--- src/rtl/enoc_config_pkg.sv ---
// Shared ENoC configuration: packet layout, widths and the traffic-generator LFSR step.
// The network fabric uses packet_t unchanged, so field order and widths are fixed here.
package enoc_config_pkg;

  localparam int DATA_W  = 32;
  localparam int TS_W    = 16;
  localparam int N_NODES = 16;
  localparam int NODE_W  = $clog2(N_NODES);

  // Galois form of x^16 + x^14 + x^13 + x^11 (right-shifting)
  localparam logic [15:0] LFSR_TAPS = 16'hB400;

  typedef struct packed {
    logic [DATA_W-1:0] data;
    logic [NODE_W-1:0] source;
    logic [NODE_W-1:0] dest;
    logic [TS_W-1:0]   timestamp;
  } packet_t;

  function automatic logic [15:0] lfsr_next(input logic [15:0] s);
    return {1'b0, s[15:1]} ^ (s[0] ? LFSR_TAPS : 16'h0000);
  endfunction

endpackage

--- src/rtl/enoc_src_fifo.sv ---
// Generic synchronous FIFO with registered storage and extra-MSB pointers.
// Head is read straight from storage; push while full is accepted only alongside a pop.
module enoc_src_fifo #(
  parameter type T     = logic [7:0],
  parameter int  DEPTH = 4
) (
  input  logic clk,
  input  logic reset_n,
  input  logic push,
  input  logic pop,
  input  T     wdata,
  output T     rdata,
  output logic full,
  output logic empty
);

  localparam int AW = $clog2(DEPTH);

  T             mem [DEPTH];
  logic [AW:0]  wr_ptr_reg;
  logic [AW:0]  rd_ptr_reg;
  logic         push_ok;
  logic         pop_ok;

  assign pop_ok  = pop && !empty;
  assign push_ok = push && (!full || pop_ok);

  // Storage is reset too so the head output is deterministic after reset.
  always_ff @(posedge clk or negedge reset_n) begin
    if (!reset_n) begin
      wr_ptr_reg <= '0;
      rd_ptr_reg <= '0;
      for (int i = 0; i < DEPTH; i++) begin
        mem[i] <= '0;
      end
    end else begin
      if (push_ok) begin
        mem[wr_ptr_reg[AW-1:0]] <= wdata;
        wr_ptr_reg              <= wr_ptr_reg + (AW+1)'(1);
      end
      if (pop_ok) begin
        rd_ptr_reg <= rd_ptr_reg + (AW+1)'(1);
      end
    end
  end

  assign rdata = mem[rd_ptr_reg[AW-1:0]];
  assign empty = (wr_ptr_reg == rd_ptr_reg);
  assign full  = (wr_ptr_reg[AW] != rd_ptr_reg[AW]) &&
                 (wr_ptr_reg[AW-1:0] == rd_ptr_reg[AW-1:0]);

endmodule

--- src/rtl/enoc_packet_source.sv ---
// Per-node Bernoulli traffic injector: LFSR-driven generation, stamped packets,
// a small source queue and a valid/enable handshake toward the network input.
module enoc_packet_source
  import enoc_config_pkg::*;
#(
  parameter int          NODE_ID    = 0,
  parameter int          N          = N_NODES,
  parameter int          FIFO_DEPTH = 4,
  parameter logic [15:0] SEED       = 16'hACE1,
  parameter int          CNT_W      = 32
) (
  input  logic             clk,
  input  logic             reset_n,
  input  logic             i_enable,
  input  logic [8:0]       i_rate,
  input  logic             i_en,
  output packet_t          o_data,
  output logic             o_data_val,
  output logic             o_fifo_full,
  output logic [CNT_W-1:0] o_pkt_count,
  output logic [CNT_W-1:0] o_drop_count
);

  localparam int            NW   = $clog2(N);
  localparam logic [NW-1:0] SELF = NW'(NODE_ID);

  logic [15:0]       lfsr_reg;
  logic [TS_W-1:0]   ts_reg;
  logic [DATA_W-1:0] seq_reg;
  logic [CNT_W-1:0]  pkt_count_reg;
  logic [CNT_W-1:0]  drop_count_reg;

  logic          gen;
  logic          push;
  logic          pop;
  logic          drop;
  logic          full;
  logic          empty;
  logic [NW-1:0] d_raw;
  logic [NW-1:0] d_sel;
  packet_t       new_pkt;

  assign gen = i_enable && ({1'b0, lfsr_reg[7:0]} < i_rate);

  // Self-addressed draws are bumped to the next node (wraps within NW bits).
  assign d_raw = lfsr_reg[8 +: NW];
  assign d_sel = (d_raw == SELF) ? d_raw + NW'(1) : d_raw;

  always_comb begin
    new_pkt           = '0;
    new_pkt.data      = seq_reg;
    new_pkt.source    = NODE_W'(NODE_ID);
    new_pkt.dest      = NODE_W'(d_sel);
    new_pkt.timestamp = ts_reg;
  end

  assign pop  = !empty && i_en;
  assign push = gen && (!full || pop);
  assign drop = gen && full && !pop;

  enoc_src_fifo #(
    .T     (packet_t),
    .DEPTH (FIFO_DEPTH)
  ) u_fifo (
    .clk     (clk),
    .reset_n (reset_n),
    .push    (push),
    .pop     (pop),
    .wdata   (new_pkt),
    .rdata   (o_data),
    .full    (full),
    .empty   (empty)
  );

  // Sequence advances on every generate so dropped packets leave gaps in data.
  always_ff @(posedge clk or negedge reset_n) begin
    if (!reset_n) begin
      lfsr_reg       <= SEED;
      ts_reg         <= '0;
      seq_reg        <= '0;
      pkt_count_reg  <= '0;
      drop_count_reg <= '0;
    end else begin
      lfsr_reg <= lfsr_next(lfsr_reg);
      ts_reg   <= ts_reg + TS_W'(1);
      if (gen) begin
        seq_reg <= seq_reg + DATA_W'(1);
      end
      if (pop && (pkt_count_reg != '1)) begin
        pkt_count_reg <= pkt_count_reg + CNT_W'(1);
      end
      if (drop && (drop_count_reg != '1)) begin
        drop_count_reg <= drop_count_reg + CNT_W'(1);
      end
    end
  end

  assign o_data_val   = !empty;
  assign o_fifo_full  = full;
  assign o_pkt_count  = pkt_count_reg;
  assign o_drop_count = drop_count_reg;

endmodule
--- config.mk ---
export PLATFORM = asap7
export DESIGN_NAME = enoc_packet_source
export DESIGN_NICKNAME = d
export VERILOG_FILES = /design/src/rtl/enoc_config_pkg.sv /design/src/rtl/enoc_src_fifo.sv /design/src/rtl/enoc_packet_source.sv
export SDC_FILE = /design/constraint.sdc
export NUM_CORES = 1
export LEC_CHECK = 0
export BUFFER_PORTS_ARGS = -buffer_cell BUFx4_ASAP7_75t_R
export CAP_MARGIN = 0
export CORE_MARGIN = 1.2
export CORE_UTILIZATION = 50
export CORNER = WC
export DETAILED_ROUTE_END_ITERATION = 16
export GPL_TIMING_DRIVEN = 0
export MAX_ROUTING_LAYER = M5
export PLACE_DENSITY_LB_ADDON = 0.3
export SYNTH_ARGS = -nofsm -noshare
export SYNTH_HDL_FRONTEND = slang
export SYNTH_SLANG_ARGS = --single-unit
--- constraint.sdc ---
# times in ps, capacitances in fF
create_clock -name clk -period 845 [get_ports clk]
set_input_delay 84.5 -clock clk [delete_from_list [all_inputs] [get_ports clk]]
set_output_delay 84.5 -clock clk [all_outputs]
set_load 5 [all_outputs]
[Word level (Yosys, flattened, before mapping)]
Cells that the tools add are included.
Word-level totals
  register bits after elaboration: 358
Cells by class
  $add $sub $neg: 7
  order comparisons: 4
  equal/unequal tests: 5
  multiplexer cells: 8
  bitwise logic cells: 3
  reduce and logical (&&, ||, !) cells: 17
Operators with widths (count)
  bitwise mux 224 bit: 1
  2-to-1 mux 56 bit: 3
  binary-select mux 56 bit (select 2 bit): 1
  demux 56 bit (select 2 bit): 1
  adder 32 x 1 -> 32 bit, second input constant: 3
  != test 32 bit, second input constant: 2
  adder 16 x 1 -> 16 bit, second input constant: 1
  2-to-1 mux 16 bit: 1
  XOR 15 x 16 -> 16 bit: 1
  logical AND 1 bit: 11
  less-than comparator 8 x 9 -> 1 bit: 1
  adder 3 x 1 -> 3 bit, second input constant: 2
  greater-or-equal comparator 3 bit, second input constant: 2
  inverter 2 -> 3 bit: 2
  adder 4 x 1 -> 4 bit, second input constant: 1
  logical NOT 4 bit: 1
  2-to-1 mux 4 bit: 1
  == test 3 bit: 1
  logical NOT 1 bit: 3
  less-than comparator 3 x 1 -> 1 bit, second input constant: 1
  == test 2 bit: 1
  logical OR 1 bit: 2
  != test 1 bit: 1

[Depth between registers and ports, before layout]
Gate-level depths: netlist of the first run.
  depth in word-level cells: 6
  depth in mapped cells: 10

[Hierarchy]
Synthesis of the first run repeated with hierarchy kept, for this count alone.
Second synthesis, totals
  cell total of the unflattened synthesis: 1800
  area, all modules: 271.640 µm²
By module, submodules not included
  enoc_src_fifo: times used 1, cells each 1218, area an instance 178.970 µm², seq. area each 87.188 µm²
  enoc_packet_source: times used 1, cells each 582, area an instance 92.670 µm², seq. area each 48.522 µm²

[Worst setup path after synthesis of the first run]
No wires, ideal clock.
  path type: reg-to-reg
  start: register ts_reg[0]
  end: register ts_reg[15]
  library setup time: 34.5 ps
  arrival time: 537.7 ps
  data required time: 810.5 ps
  slack: 272.8 ps
  stages on the path, launching flop included: 8
  period minus slack after synthesis: 572.2 ps
  cells stage by stage: DFFASRHQNx1 -> BUFx2 -> OR4x1 -> OR5x1 -> OR5x1 -> OR3x1 -> OR2x2 -> XOR2x2
On the way
  word-level cells in the longest chain between the ends: 1
RTL lines
  from (decl): line enoc_packet_source.sv:28  | logic [TS_W-1:0] ts_reg;
  from (signal assigned): line enoc_packet_source.sv:85  | ts_reg <= ts_reg + TS_W'(1);
  adder 16 x 1 -> 16 bit: line enoc_packet_source.sv:85
No other way between the ends.
A chain may end at the register's enable or synchronous reset.

==> results of run 1 <==
cell families (layout without fill, tap and decap cells):
kind of cell	after synthesis	after routing	share of synthesized area, %
compound gates	421	421	17.9
xor+xnor	99	99	6.23
flops	342	342	50.8
simple gates	507	507	18.0
buf+inv	324	497	7.02
other cells	2	346	0.0343
layer usage:
| layer | routed length, µm | GRT usage (%) | vias up | share of wire, % |
|---|---|---|---|---|
| M1 | - | - | 6268 | - |
| M2 | 2000 | 25.8 | 10000 | 36 |
| M3 | 2790 | 22.5 | 1128 | 51 |
| M4 | 600 | 1.93 | 122 | 11 |
| M5 | 115 | 1.56 | 0 | 2.1 |
| M6 | 0 | - | 0 | 0 |
| M7 | 0 | - | - | 0 |
stage by stage:
stage          hold slack, ps  util [%]  cells  total power (W)  instance area (µm²)
3_3_place_gp             68.6      57.1   2335          0.00157                  288
2_1_floorplan            41.7         -   2039          0.00134                  270
4_1_cts                  10.3      59.2   2378          0.00186                  299
5_1_grt                  14.3      59.2   2378          0.00192                  299
6_report                 14.8      59.2   2378          0.00186                  299
3_5_place_dp             69.2      57.5   2339          0.00158                  290
cell type report:
cell class	count	area share [%]
multi-input cells	1027	36.0
well taps	166	1.62
tie cells	346	5.07
repair buffers	138	5.20
plain buffers	126	3.10
clock inverters	4	0.103
flip-flops and latches	342	43.4
clock buffers	31	2.61
inverters	198	2.90
synth_stat cells:
| master | n | share of area, % |
|---|---|---|
| DFFASRHQNx1_ASAP7_75t_R | 342 | 51 |
| INVx1_ASAP7_75t_R | 198 | 3.4 |
| AOI21x1_ASAP7_75t_R | 160 | 7.3 |
| BUFx2_ASAP7_75t_R | 123 | 3.5 |
| AND3x1_ASAP7_75t_R | 113 | 3.9 |
| NAND2x1_ASAP7_75t_R | 113 | 3.9 |
| AO21x1_ASAP7_75t_R | 111 | 3.8 |
| NOR2x1_ASAP7_75t_R | 74 | 2.5 |
| OA21x2_ASAP7_75t_R | 67 | 2.7 |
| AND2x2_ASAP7_75t_R | 62 | 2.1 |
| OA211x2_ASAP7_75t_R | 56 | 2.6 |
| XNOR2x2_ASAP7_75t_R | 53 | 3.3 |
| OR3x1_ASAP7_75t_R | 50 | 1.7 |
| XOR2x2_ASAP7_75t_R | 45 | 2.8 |
| OR4x1_ASAP7_75t_R | 34 | 1.4 |
| OR5x1_ASAP7_75t_R | 22 | 1.0 |
| OR2x2_ASAP7_75t_R | 18 | 0.62 |
| OAI21x1_ASAP7_75t_R | 15 | 0.69 |
| AND4x1_ASAP7_75t_R | 13 | 0.52 |
| AND5x1_ASAP7_75t_R | 6 | 0.27 |
| OAI22x1_ASAP7_75t_R | 3 | 0.17 |
| AO221x1_ASAP7_75t_R | 2 | 0.11 |
| AO22x1_ASAP7_75t_R | 2 | 0.10 |
| AOI221x1_ASAP7_75t_R | 2 | 0.16 |
| BUFx3_ASAP7_75t_R | 2 | 0.069 |
| NOR3x1_ASAP7_75t_R | 2 | 0.13 |
| AO211x2_ASAP7_75t_R | 1 | 0.091 |
| AO31x2_ASAP7_75t_R | 1 | 0.091 |
| AOI211x1_ASAP7_75t_R | 1 | 0.069 |
| BUFx4f_ASAP7_75t_R | 1 | 0.046 |
| TIEHIx1_ASAP7_75t_R | 1 | 0.017 |
| TIELOx1_ASAP7_75t_R | 1 | 0.017 |
| XNOR2x1_ASAP7_75t_R | 1 | 0.069 |
worst min-delay path: stages:
cell,delay (ps)
BUFx2_ASAP7_75t_R,19
BUFx2_ASAP7_75t_R,22
BUFx2_ASAP7_75t_R,24
BUFx12_ASAP7_75t_R,34
power breakdown:
part	total, W	internal (W)	switching, W
clock network	0.000280	0.000151	0.000128
logic	0.000925	0.000418	0.000506
registers	0.000651	0.000552	0.0000987
worst max-delay path by stage:
stage                         startpoint     endpoint  slack, ps  cells after the start
CTS                 u_fifo.rd_ptr_reg[0]   o_data[53]        150                      6
finish              u_fifo.rd_ptr_reg[0]   o_data[53]        150                      6
global placement                 reset_n  lfsr_reg[6]         49                      1
floorplan                      ts_reg[0]   ts_reg[15]        273                      7
global route        u_fifo.rd_ptr_reg[0]   o_data[54]        131                      6
detailed placement             ts_reg[0]   ts_reg[15]        234                      7
what timing repair did:
item | in CTS | in global routing
endpoints found under the hold margin | 59 | 0
hold buffers | 4 | 0
setup buffers | 0 | 0
cell usage in the layout (no fill, tap or decap), drive strengths merged, types with 54 or more instances in the layout:
cell | netlist | layout
AO21 | 111 | 111
AND2 | 62 | 62
TIEHI | 1 | 342
AND3 | 113 | 113
NOR2 | 74 | 74
BUF | 126 | 295
OA21 | 67 | 67
XNOR2 | 54 | 54
NAND2 | 113 | 113
OA211 | 56 | 56
DFFASRHQN | 342 | 342
INV | 198 | 202
AOI21 | 160 | 160
==> reports/results.txt, run 1 <==
The post-layout minimum cycle time works out to 695 ps. In this run the worst hold path is classified as input pin to asynchronous set/reset pin. The worst setup path is launched from a flop. Setup slack closes at 150 ps. Buffers inserted during clock tree synthesis total 21.

The wire-length estimate of the detail-placed layout is 3.96 mm. Each instance of the synthesized netlist takes up on average 0.150 µm². The count of nets after finishing was 2,213. For this configuration, the core starts out at a cell density of 50.5%.

The number of levels the H-tree was split into was 1; the sequential element share of the synthesized area was 50.8%. The placeable core region was 505 µm². The category of cells accounting for the largest share of critical-path delay was buffers and inverters. For the sequential cell area in the final layout, the log shows 130 µm². On the final layout, the worst clock skew is 13.3 ps. The clock passes through at most 3 buffers.

The detailed-router iteration count before antenna repair was 4; the number of distinct library cell variants in the gate-level netlist after synthesis was 33. The number of fillers in the final layout is 2,545. The flow ran to the end, and the final reports show no timing, DRC or antenna violations. The part of the cycle the worst path needs is 82.2%, and the static leakage power is 2870 nW. The proportion of layout cells with a drive suffix above 1 was 27.2%. TritonCTS built the clock tree. Summing every instance area after synthesis gives 255 µm². Of all nets on the critical path, the largest fanout is 10. The reg-to-reg critical path startpoint was u_fifo.rd_ptr_reg[1]. For the pin with the worst max-slew slack, the measured transition is 198 ps.

The CTS root buffer was BUFx8_ASAP7_75t_R. After detailed routing, the number of remaining DRC violations is 0. For the data arrival time of the critical path, the log shows 610 ps. The repair_antennas step left the layout with diodes totalling 0.

For the multi-input combinational cell area, the log shows 107 µm². Walking the worst path, the cells encountered are BUFx2 > INVx1 > BUFx2 > OA211x2 > AO21x1 > BUFx4. The most used cell along the critical path was BUFx2_ASAP7_75t_R.

For the final routed database, the setup TNS stands at 0 ps. Clock-pin slew was measured on the worst setup and hold paths at 24 ps. The horizontal die dimension works out to 25.0 µm. The logs give 234 ps for the worst setup slack after placement and 218 ps for the reg-to-reg setup timing slack. The count of buffer and inverter cells on the critical path works out to 4.

The setup path with the least slack is of type flop to primary output. After detailed routing, the average wire length per cell comes to 2.32 µm. The max-slew violation count is 0. Setup violations remaining at the end of the flow were counted as 0.

During I/O placement, the number of pins put on the boundary was 135. The run gives 16,000 as the number of global-route vias before repair. After the first detailed-routing iteration, the DRC count stood at 428.

For the synthesis warning total, the log shows 1. At the worst endpoint, the required time is 761 ps. The tools report the reg-to-reg critical path endpoint as u_fifo.mem[19]. For this run, the slowest stage of the critical path takes 107 ps. The tools report the overall die area as 624 µm². The power density of the placed cells was 6220 nW/µm²; the peak supply drop was 3000 µV. Compared with the post-synthesis result, the final layout area differs by 17.1%. The slowest cell on the critical path was DFFASRHQNx1_ASAP7_75t_R. Normalized max-slew margin: 38.1%. Setup repair after global routing left no endpoint under its margin.

The routed layout has 17,500 vias. The mean number of vias per cell came out at 7.38. The run gives 0 as the count of endpoints failing hold in the final timing report. u_fifo.mem holds more flip-flops than any other register.

The max capacitance violation total is 0, and the die boundary height is 25.0 µm. Number of synthesized register bits: 342. The worst setup path is captured at a primary output. Synthesis produced 1,695 cells.

The global placement routability congestion came out at 0.621. Timing would allow up to 1.44 GHz. The total track usage is 13.8%. The count of buffers added on input and output ports is 130. The number of core rows was 83. Summed over all layers, the global routing overflow is 0. The register with the most flip-flops in the layout has 208 of them. The first global-routing pass estimated 8.60 mm of wire. The number of nets with antenna violations after detailed routing is 0, and the number of cells on the worst reg-to-reg path is 9. The total length of routed wires is 5.51 mm, and the largest net degree at the start of global routing is 93.

The clock reaches the later pin of the worst-skew pair after 130 ps. Counting every sink on the clock net gives 342.
Power figures use the tool's default switching activity.
==> run 2, diff against run 1 <==
- clock period: 845 -> 640 ps (I/O delays scaled with it)
==> run 2 against run 1 <==
Sequential share of layout area decreased by 0.055 points; count of clock-buffer cells in the layout unchanged; clock skew increased by 0.30 ps; sequential cell count unchanged; first-iteration DRC count increased by 3.0%; cell count about the same; worst hold slack got worse by 3.8 ps; critical path type is now flop to flop; critical endpoint is now u_fifo.mem[8]; highest routed layer unchanged.
==> reports/results.txt, run 2 (synthesized netlist as in run 1, its figures left out) <==
The logs give 59.2% for the final cell utilization of the core and 2,542 for the number of fillers in the final layout. The clock edge transition at the registers on the reported setup and hold paths is 25 ps, and the flip-flop count of the largest register, all copies and words added is 208. The sum of overflow across all layers after global routing came out at 0. Walking the worst path, the cells encountered are BUFx2 > XOR2x2 > OR4x1 > AND2x2 > OA211x2 > BUFx3 > BUFx2 > BUFx2 > AND3x1 > AOI21x1. The first global-routing pass estimated 8.59 mm of wire. The number of cells on the worst reg-to-reg path was 10; the horizontal die dimension was 25.0 µm. STA classifies the critical path endpoint as a flop.

Clock latency on the worst-skew pair, taken at its later pin, is 130 ps. The logs give 0 for the count of endpoints failing hold in the final timing report and 0 for the number of DRC violations after detailed routing. Across all layers, the routed design uses 17,500 vias. The library cells used most frequently in the layout, excluding fill and tap cells, are DFFASRHQNx1_ASAP7_75t_R (342), TIEHIx1_ASAP7_75t_R (342), INVx1_ASAP7_75t_R (197).

TritonCTS built the clock tree. Clock tree synthesis inserted a total of 21 buffers. Max-cap violations in this run came to 0. Hold timing on the final database bottoms out at a slack of 11.0 ps. The run gives 441 as the number of design-rule violations left by the first detailed-router iteration. Across the VDD grid, the largest voltage drop is 3960 µV. The floorplan step defined a die boundary enclosing 624 µm². Once the floorplan was initialized, standard cells occupied 50.5% of the core. Normalized max-slew margin: 43.9%. The most used cell along the critical path was BUFx2_ASAP7_75t_R. The power density of the placed cells is 8210 nW/µm², and the placeable core region is 505 µm². Setup repair after global routing left no endpoint under its margin.

The tree is rooted in a BUFx8_ASAP7_75t_R. The top fanout value on the critical path is 10, and the transition time at the pin with the least slew margin is 180 ps. After the last flow step, the layout net total stands at 2,214. The max-slew violation count was 0. Timing would allow up to 1.59 GHz. The run finished with clean final reports. The logs give 727 ps for the endpoint required time on the critical path and 1 for the number of levels the H-tree was split into. Compared with the post-synthesis result, the final layout area differs by 17.2%. Counting along the longest clock path gives a buffer depth of 3.

Entering global routing, the biggest net connects 93 pins. The logs give 714 ps for the data arrival time of the critical path and 2880 nW for the static leakage power. Counting flops per register, the top entry is u_fifo.mem. In the final layout, the share of cells above drive strength 1 is 27.3%. The TritonCTS sink count is 342.

135 I/O pins were placed. The routed design could run at a clock period as short as 627 ps. The setup violation total in the final timing report came out at 0. The largest single stage delay on the critical path is 86 ps. On the critical path, the stage with the largest delay is an instance of DFFASRHQNx1_ASAP7_75t_R.

The first detailed-routing pass ran for 4 iterations. Across the routed clock network, the largest skew measured is 13.6 ps. The kind of critical path was flop to flop. The number of core rows is 83, and the die boundary height is 25.0 µm. After detailed routing, the total wire length is 5.50 mm.

The number of port buffers came out at 130. Class of the most critical hold timing path: input pin to asynchronous set/reset pin. The logs give 0 for the number of diodes and 0.621 for the global placement routability congestion.

The number of global-route vias before repair was 16,000; the detailed-placement wirelength estimate was 3.96 mm. Global routing used 13.8% of the available tracks across all layers. The detail route stage leaves a number of antenna-violating nets equal to 0. STA classifies the critical path startpoint as a flop. Dividing the detail-routed wire length by the instance count gives 2.31 µm. The mean number of vias per cell was 7.36; the part of the cycle the worst path needs was 98.0%.
-- run 2: cell types whose count changed in the layout (fill, tap and decap cells not counted), sizes merged --
cell,previous run,this run
BUF,295,296
-- run 2: cell type report --
class | count | area (µm²) | share of cell area (%)
inverters | 198 | 8.68 | 2.90
clock buffers | 31 | 7.80 | 2.61
multi-input cells | 1027 | 107 | 35.9
repair buffers | 139 | 15.6 | 5.22
clock inverters | 4 | 0.306 | 0.102
plain buffers | 126 | 9.49 | 3.17
well taps | 166 | 4.84 | 1.62
flip-flops and latches | 342 | 130 | 43.4
tie cells | 346 | 15.1 | 5.06
-- run 2: worst paths after layout --
kind / startpoint / endpoint / slack (ps)
worst max register to register: u_fifo.rd_ptr_reg[1] / u_fifo.mem[8] / 13
worst max-delay path: u_fifo.rd_ptr_reg[1] / u_fifo.mem[8] / 13
min in group clk: i_en / u_fifo.rd_ptr_reg[0] / 42
max in group asynchronous: reset_n / u_fifo.mem[98] / 404
worst min-delay path: reset_n / u_fifo.mem[65] / 11
worst min register to register: lfsr_reg[15] / lfsr_reg[14] / 69
-- run 2: worst max-delay path: cells and delay by family (launching register included) --
kind	cells	cell delay (ps)
xor+xnor	1	46
buf+inv	4	214
simple gates	3	157
compound gates	2	74
flops	1	86
-- run 2: routing by layer --
metal / vias to the layer above / GRT usage (%) / wire (µm)
M1: 6270 / - / -
M2: 10000 / 25.7 / 2010
M3: 1096 / 22.5 / 2790
M4: 123 / 1.93 / 585
M5: 0 / 1.56 / 113
M6: 0 / - / 0
M7: - / - / 0
-- run 2: where the power goes --
group	internal, W	leakage [nW]	switching (W)
clock network	0.000199	170	0.000170
registers	0.000728	906	0.000130
logic	0.000555	1800	0.000669
total	0.00148	2880	0.000969
-- run 2: timing repair --
action,in CTS,in global routing
endpoints found under the setup margin,49,58
pin swaps,0,1
hold endpoints to repair,59,0
setup buffers,0,2
hold buffers,3,0
-- run 2: metrics by stage --
stage	std cells	setup WS [ps]	total power, W	TNS, ps	area [µm²]
global route	2379	0.395	0.00254	0	299
global placement	2335	-135	0.00208	-3355	288
finish	2379	12.7	0.00245	0	299
detailed placement	2339	29.2	0.00209	0	290
CTS	2377	1.80	0.00246	0	299
floorplan	2039	67.8	0.00177	0	270
==> run 3, diff against run 2 <==
- CORE_UTILIZATION: 50 -> 38
==> run 3 against run 2 <==
First-iteration DRC count down 29%; final area increased by 1.1%; global-route usage shrank 2.8 points; cell count is 3.2% higher; clock skew fell by 0.91 ps; sequential share of layout area fell by 0.48 points; largest power group unchanged; utilization is 14 points lower; die area grew 28%.
==> reports/results.txt, run 3 (synthesized netlist as in run 1, its figures left out) <==
In this run the standard cell core region covers 663 µm². Cells with a size suffix above 1 make up 27.5% of the layout. The post-route worst setup slack was 12.8 ps; the cell area after layout was 302 µm².

The max-slew violation count was 0. The detailed-placement wirelength estimate is 4.12 mm, and the area growth from synthesis to layout is 18.5%. In this run the horizontal extent of the chip is 28.3 µm. In the detailed route, the total length drawn on M4 is 529 µm.

TritonCTS built the clock tree. For the number of DRC violations after detailed routing, the log shows 0. Prior to clock tree synthesis, the placed netlist has a worst setup slack of 16.3 ps. The critical path contains buffers and inverters numbering 3 combined. The tools report the normalized max-slew margin as 30.5%. The repair_antennas step left the layout with diodes totalling 0. The worst clock skew was 12.7 ps; the number of core rows was 95. Fill cells in the final layout number 3,347. The M4 layer usage reported by global route is 1.73%. Detailed routing placed a total of 2.81 mm of wire on M3. Counting every sink on the clock net gives 342. Measured along the y axis, the die boundary spans 28.3 µm. IR analysis of the VDD net gives a maximum drop of 2690 µV. The most numerous cell type found on the critical path is BUFx2_ASAP7_75t_R.

The reg-to-reg setup timing slack came out at 13 ps. The logs give 292 µm² for the cell area after placement and 15,700 for the number of global-route vias before repair. The number of port buffers was 130. The transition time at the pin with the least slew margin was 222 ps.

The global placement routability congestion is 0.603. The worst path needs 627 ps of the cycle, external delays included. For this design the top-level I/O count stands at 135. The part of the cycle the worst path needs is 98.0%, and the via count is 17,400.

Timing would allow up to 1.59 GHz. The flow ran to the end, and the final reports show no timing, DRC or antenna violations. Max capacitance violation total: 0.

Power density of the placed cells: 8240 nW/µm². In the layout the commonest cells are DFFASRHQNx1_ASAP7_75t_R (342), TIEHIx1_ASAP7_75t_R (342), INVx1_ASAP7_75t_R (197). The detail route stage leaves a number of antenna-violating nets equal to 0.

At the worst endpoint, the required time is 756 ps. The number of design-rule violations left by the first detailed-router iteration is 313, and the top fanout value on the critical path is 10. After global routing the overflow that remains totals 0. Entering global routing, the biggest net connects 91 pins.

The number of levels the H-tree was split into came out at 1. The final layout contains routed wiring with a total length of 5.70 mm. The longest individual stage delay on the worst path works out to 95 ps.

The number of cells on the worst reg-to-reg path is 9. The clock edge transition at the registers on the reported setup and hold paths was 23 ps; the initial standard-cell utilization of the core was 38.4%. Across every metal layer, demand over resource in global routing totals 11.0%. The tree is rooted in a BUFx8_ASAP7_75t_R. The final layout contains 2,217 nets. The later pin in the worst-skew pair is clocked with a latency of 133 ps. The count of endpoints failing hold in the final timing report was 0; the global routing M3 resource utilization was 17.3%. Static leakage power: 2900 nW. The detailed-router iteration count before antenna repair was 4. The category of the worst setup path launch point is a flop. The critical path goes through BUFx2 > XOR2x2 > OR4x1 > AND2x2 > OA211x2 > BUFx3 > NAND2x1 > BUFx2 > AOI21x1. The most used routing layer was M2. In the global route stage, M2 resource usage came out at 21.0%.

Grouping stages by cell kind, the critical path spends the most delay in simple AND/OR/NAND/NOR gates. Setup violations remaining at the end of the flow were counted as 0. For the data arrival time of the critical path, the log shows 743 ps.

u_fifo.mem holds more flip-flops than any other register. The tools report the maximum clock insertion buffer count as 3. The die covers 801 µm². The detail-routed net length per standard cell is 2.32 µm. The first global-routing pass estimated 8.75 mm of wire.

The tools report the reg-to-reg critical path startpoint as u_fifo.rd_ptr_reg[1]. Slowest cell on the critical path: BUFx2_ASAP7_75t_R. After detailed routing, the number of vias per cell comes to 7.09.

For the length of routed wiring on M2, the log shows 2.24 mm. Kind of critical path: flop to flop. STA classifies the critical path endpoint as a flop. Number of CTS-inserted buffers: 22. Setup repair after global routing could not meet its margin everywhere. The register with the most flip-flops in the layout has 208 of them. The reg-to-reg critical path endpoint was u_fifo.mem[44]. Class of the most critical hold timing path: input pin to asynchronous set/reset pin.
run 3: changes by cell type in the layout (fill, tap and decap cells not counted), sizes merged:
| cell | before | now |
|---|---|---|
| BUF | 296 | 303 |
| INV | 202 | 199 |
| CKINVDC | 0 | 1 |
run 3: how the worst max path moves through the flow:
stage / cells after the start / slack (ps) / to / start
global placement: 1 / -174 / lfsr_reg[10] / reset_n
CTS: 7 / 2 / o_data[53] / u_fifo.rd_ptr_reg[1]
finish: 9 / 13 / u_fifo.mem[44] / u_fifo.rd_ptr_reg[1]
global route: 7 / -3 / o_data[51] / u_fifo.rd_ptr_reg[1]
detailed placement: 9 / 16 / u_fifo.mem[48] / u_fifo.wr_ptr_reg[1]
floorplan: 7 / 68 / ts_reg[15] / ts_reg[0]
run 3: power by group:
part	total (W)	internal (W)	switching, W	leakage [nW]
Sequential	0.000859	0.000728	0.000130	906
Clock	0.000400	0.000224	0.000175	190
Combinational	0.00123	0.000557	0.000673	1800
Total	0.00249	0.00151	0.000978	2900
run 3: routing by layer:
metal  share of wire, %  up-vias
M5                  2.2        0
M6                    0        0
M1                    -     6278
M3                   49     1015
M4                  9.3      113
M2                   39    10000
M7                    0        -
run 3: what timing repair did:
item | CTS | global route
setup endpoints to repair | 49 | 83
setup buffers | 0 | 3
cloned | 0 | 0
pin swaps | 0 | 1
endpoints found under the hold margin | 85 | 1
hold buffers | 3 | 1
run 3: through the flow:
step	TNS [ps]	hold slack (ps)	cells	util, %	power (W)
2_1_floorplan	0	21.2	2039	-	0.00177
3_3_place_gp	-4680	68.4	2407	43.8	0.00209
3_5_place_dp	0	67.9	2411	44.0	0.00210
4_1_cts	0	0.429	2452	45.5	0.00250
5_1_grt	-4.36	22.0	2456	45.6	0.00258
6_report	0	27.5	2456	45.6	0.00249
run 3: cell type report:
| cell class | instances | area [µm²] | area share (%) |
|---|---|---|---|
| inverter | 198 | 8.68 | 2.87 |
| clock inverter | 2 | 0.408 | 0.135 |
| buffer | 126 | 9.54 | 3.15 |
| multi-input combinational | 1027 | 107 | 35.5 |
| tap | 238 | 6.94 | 2.30 |
| sequential | 342 | 130 | 42.9 |
| clock buffer | 36 | 8.82 | 2.92 |
| tie | 346 | 15.1 | 5.01 |
| timing repair buffer | 141 | 15.7 | 5.20 |
run 3: worst min-delay path: stages:
cell,delay (ps)
BUFx2_ASAP7_75t_R,19
BUFx2_ASAP7_75t_R,22
BUFx2_ASAP7_75t_R,24
BUFx12_ASAP7_75t_R,31
BUFx24_ASAP7_75t_R,40
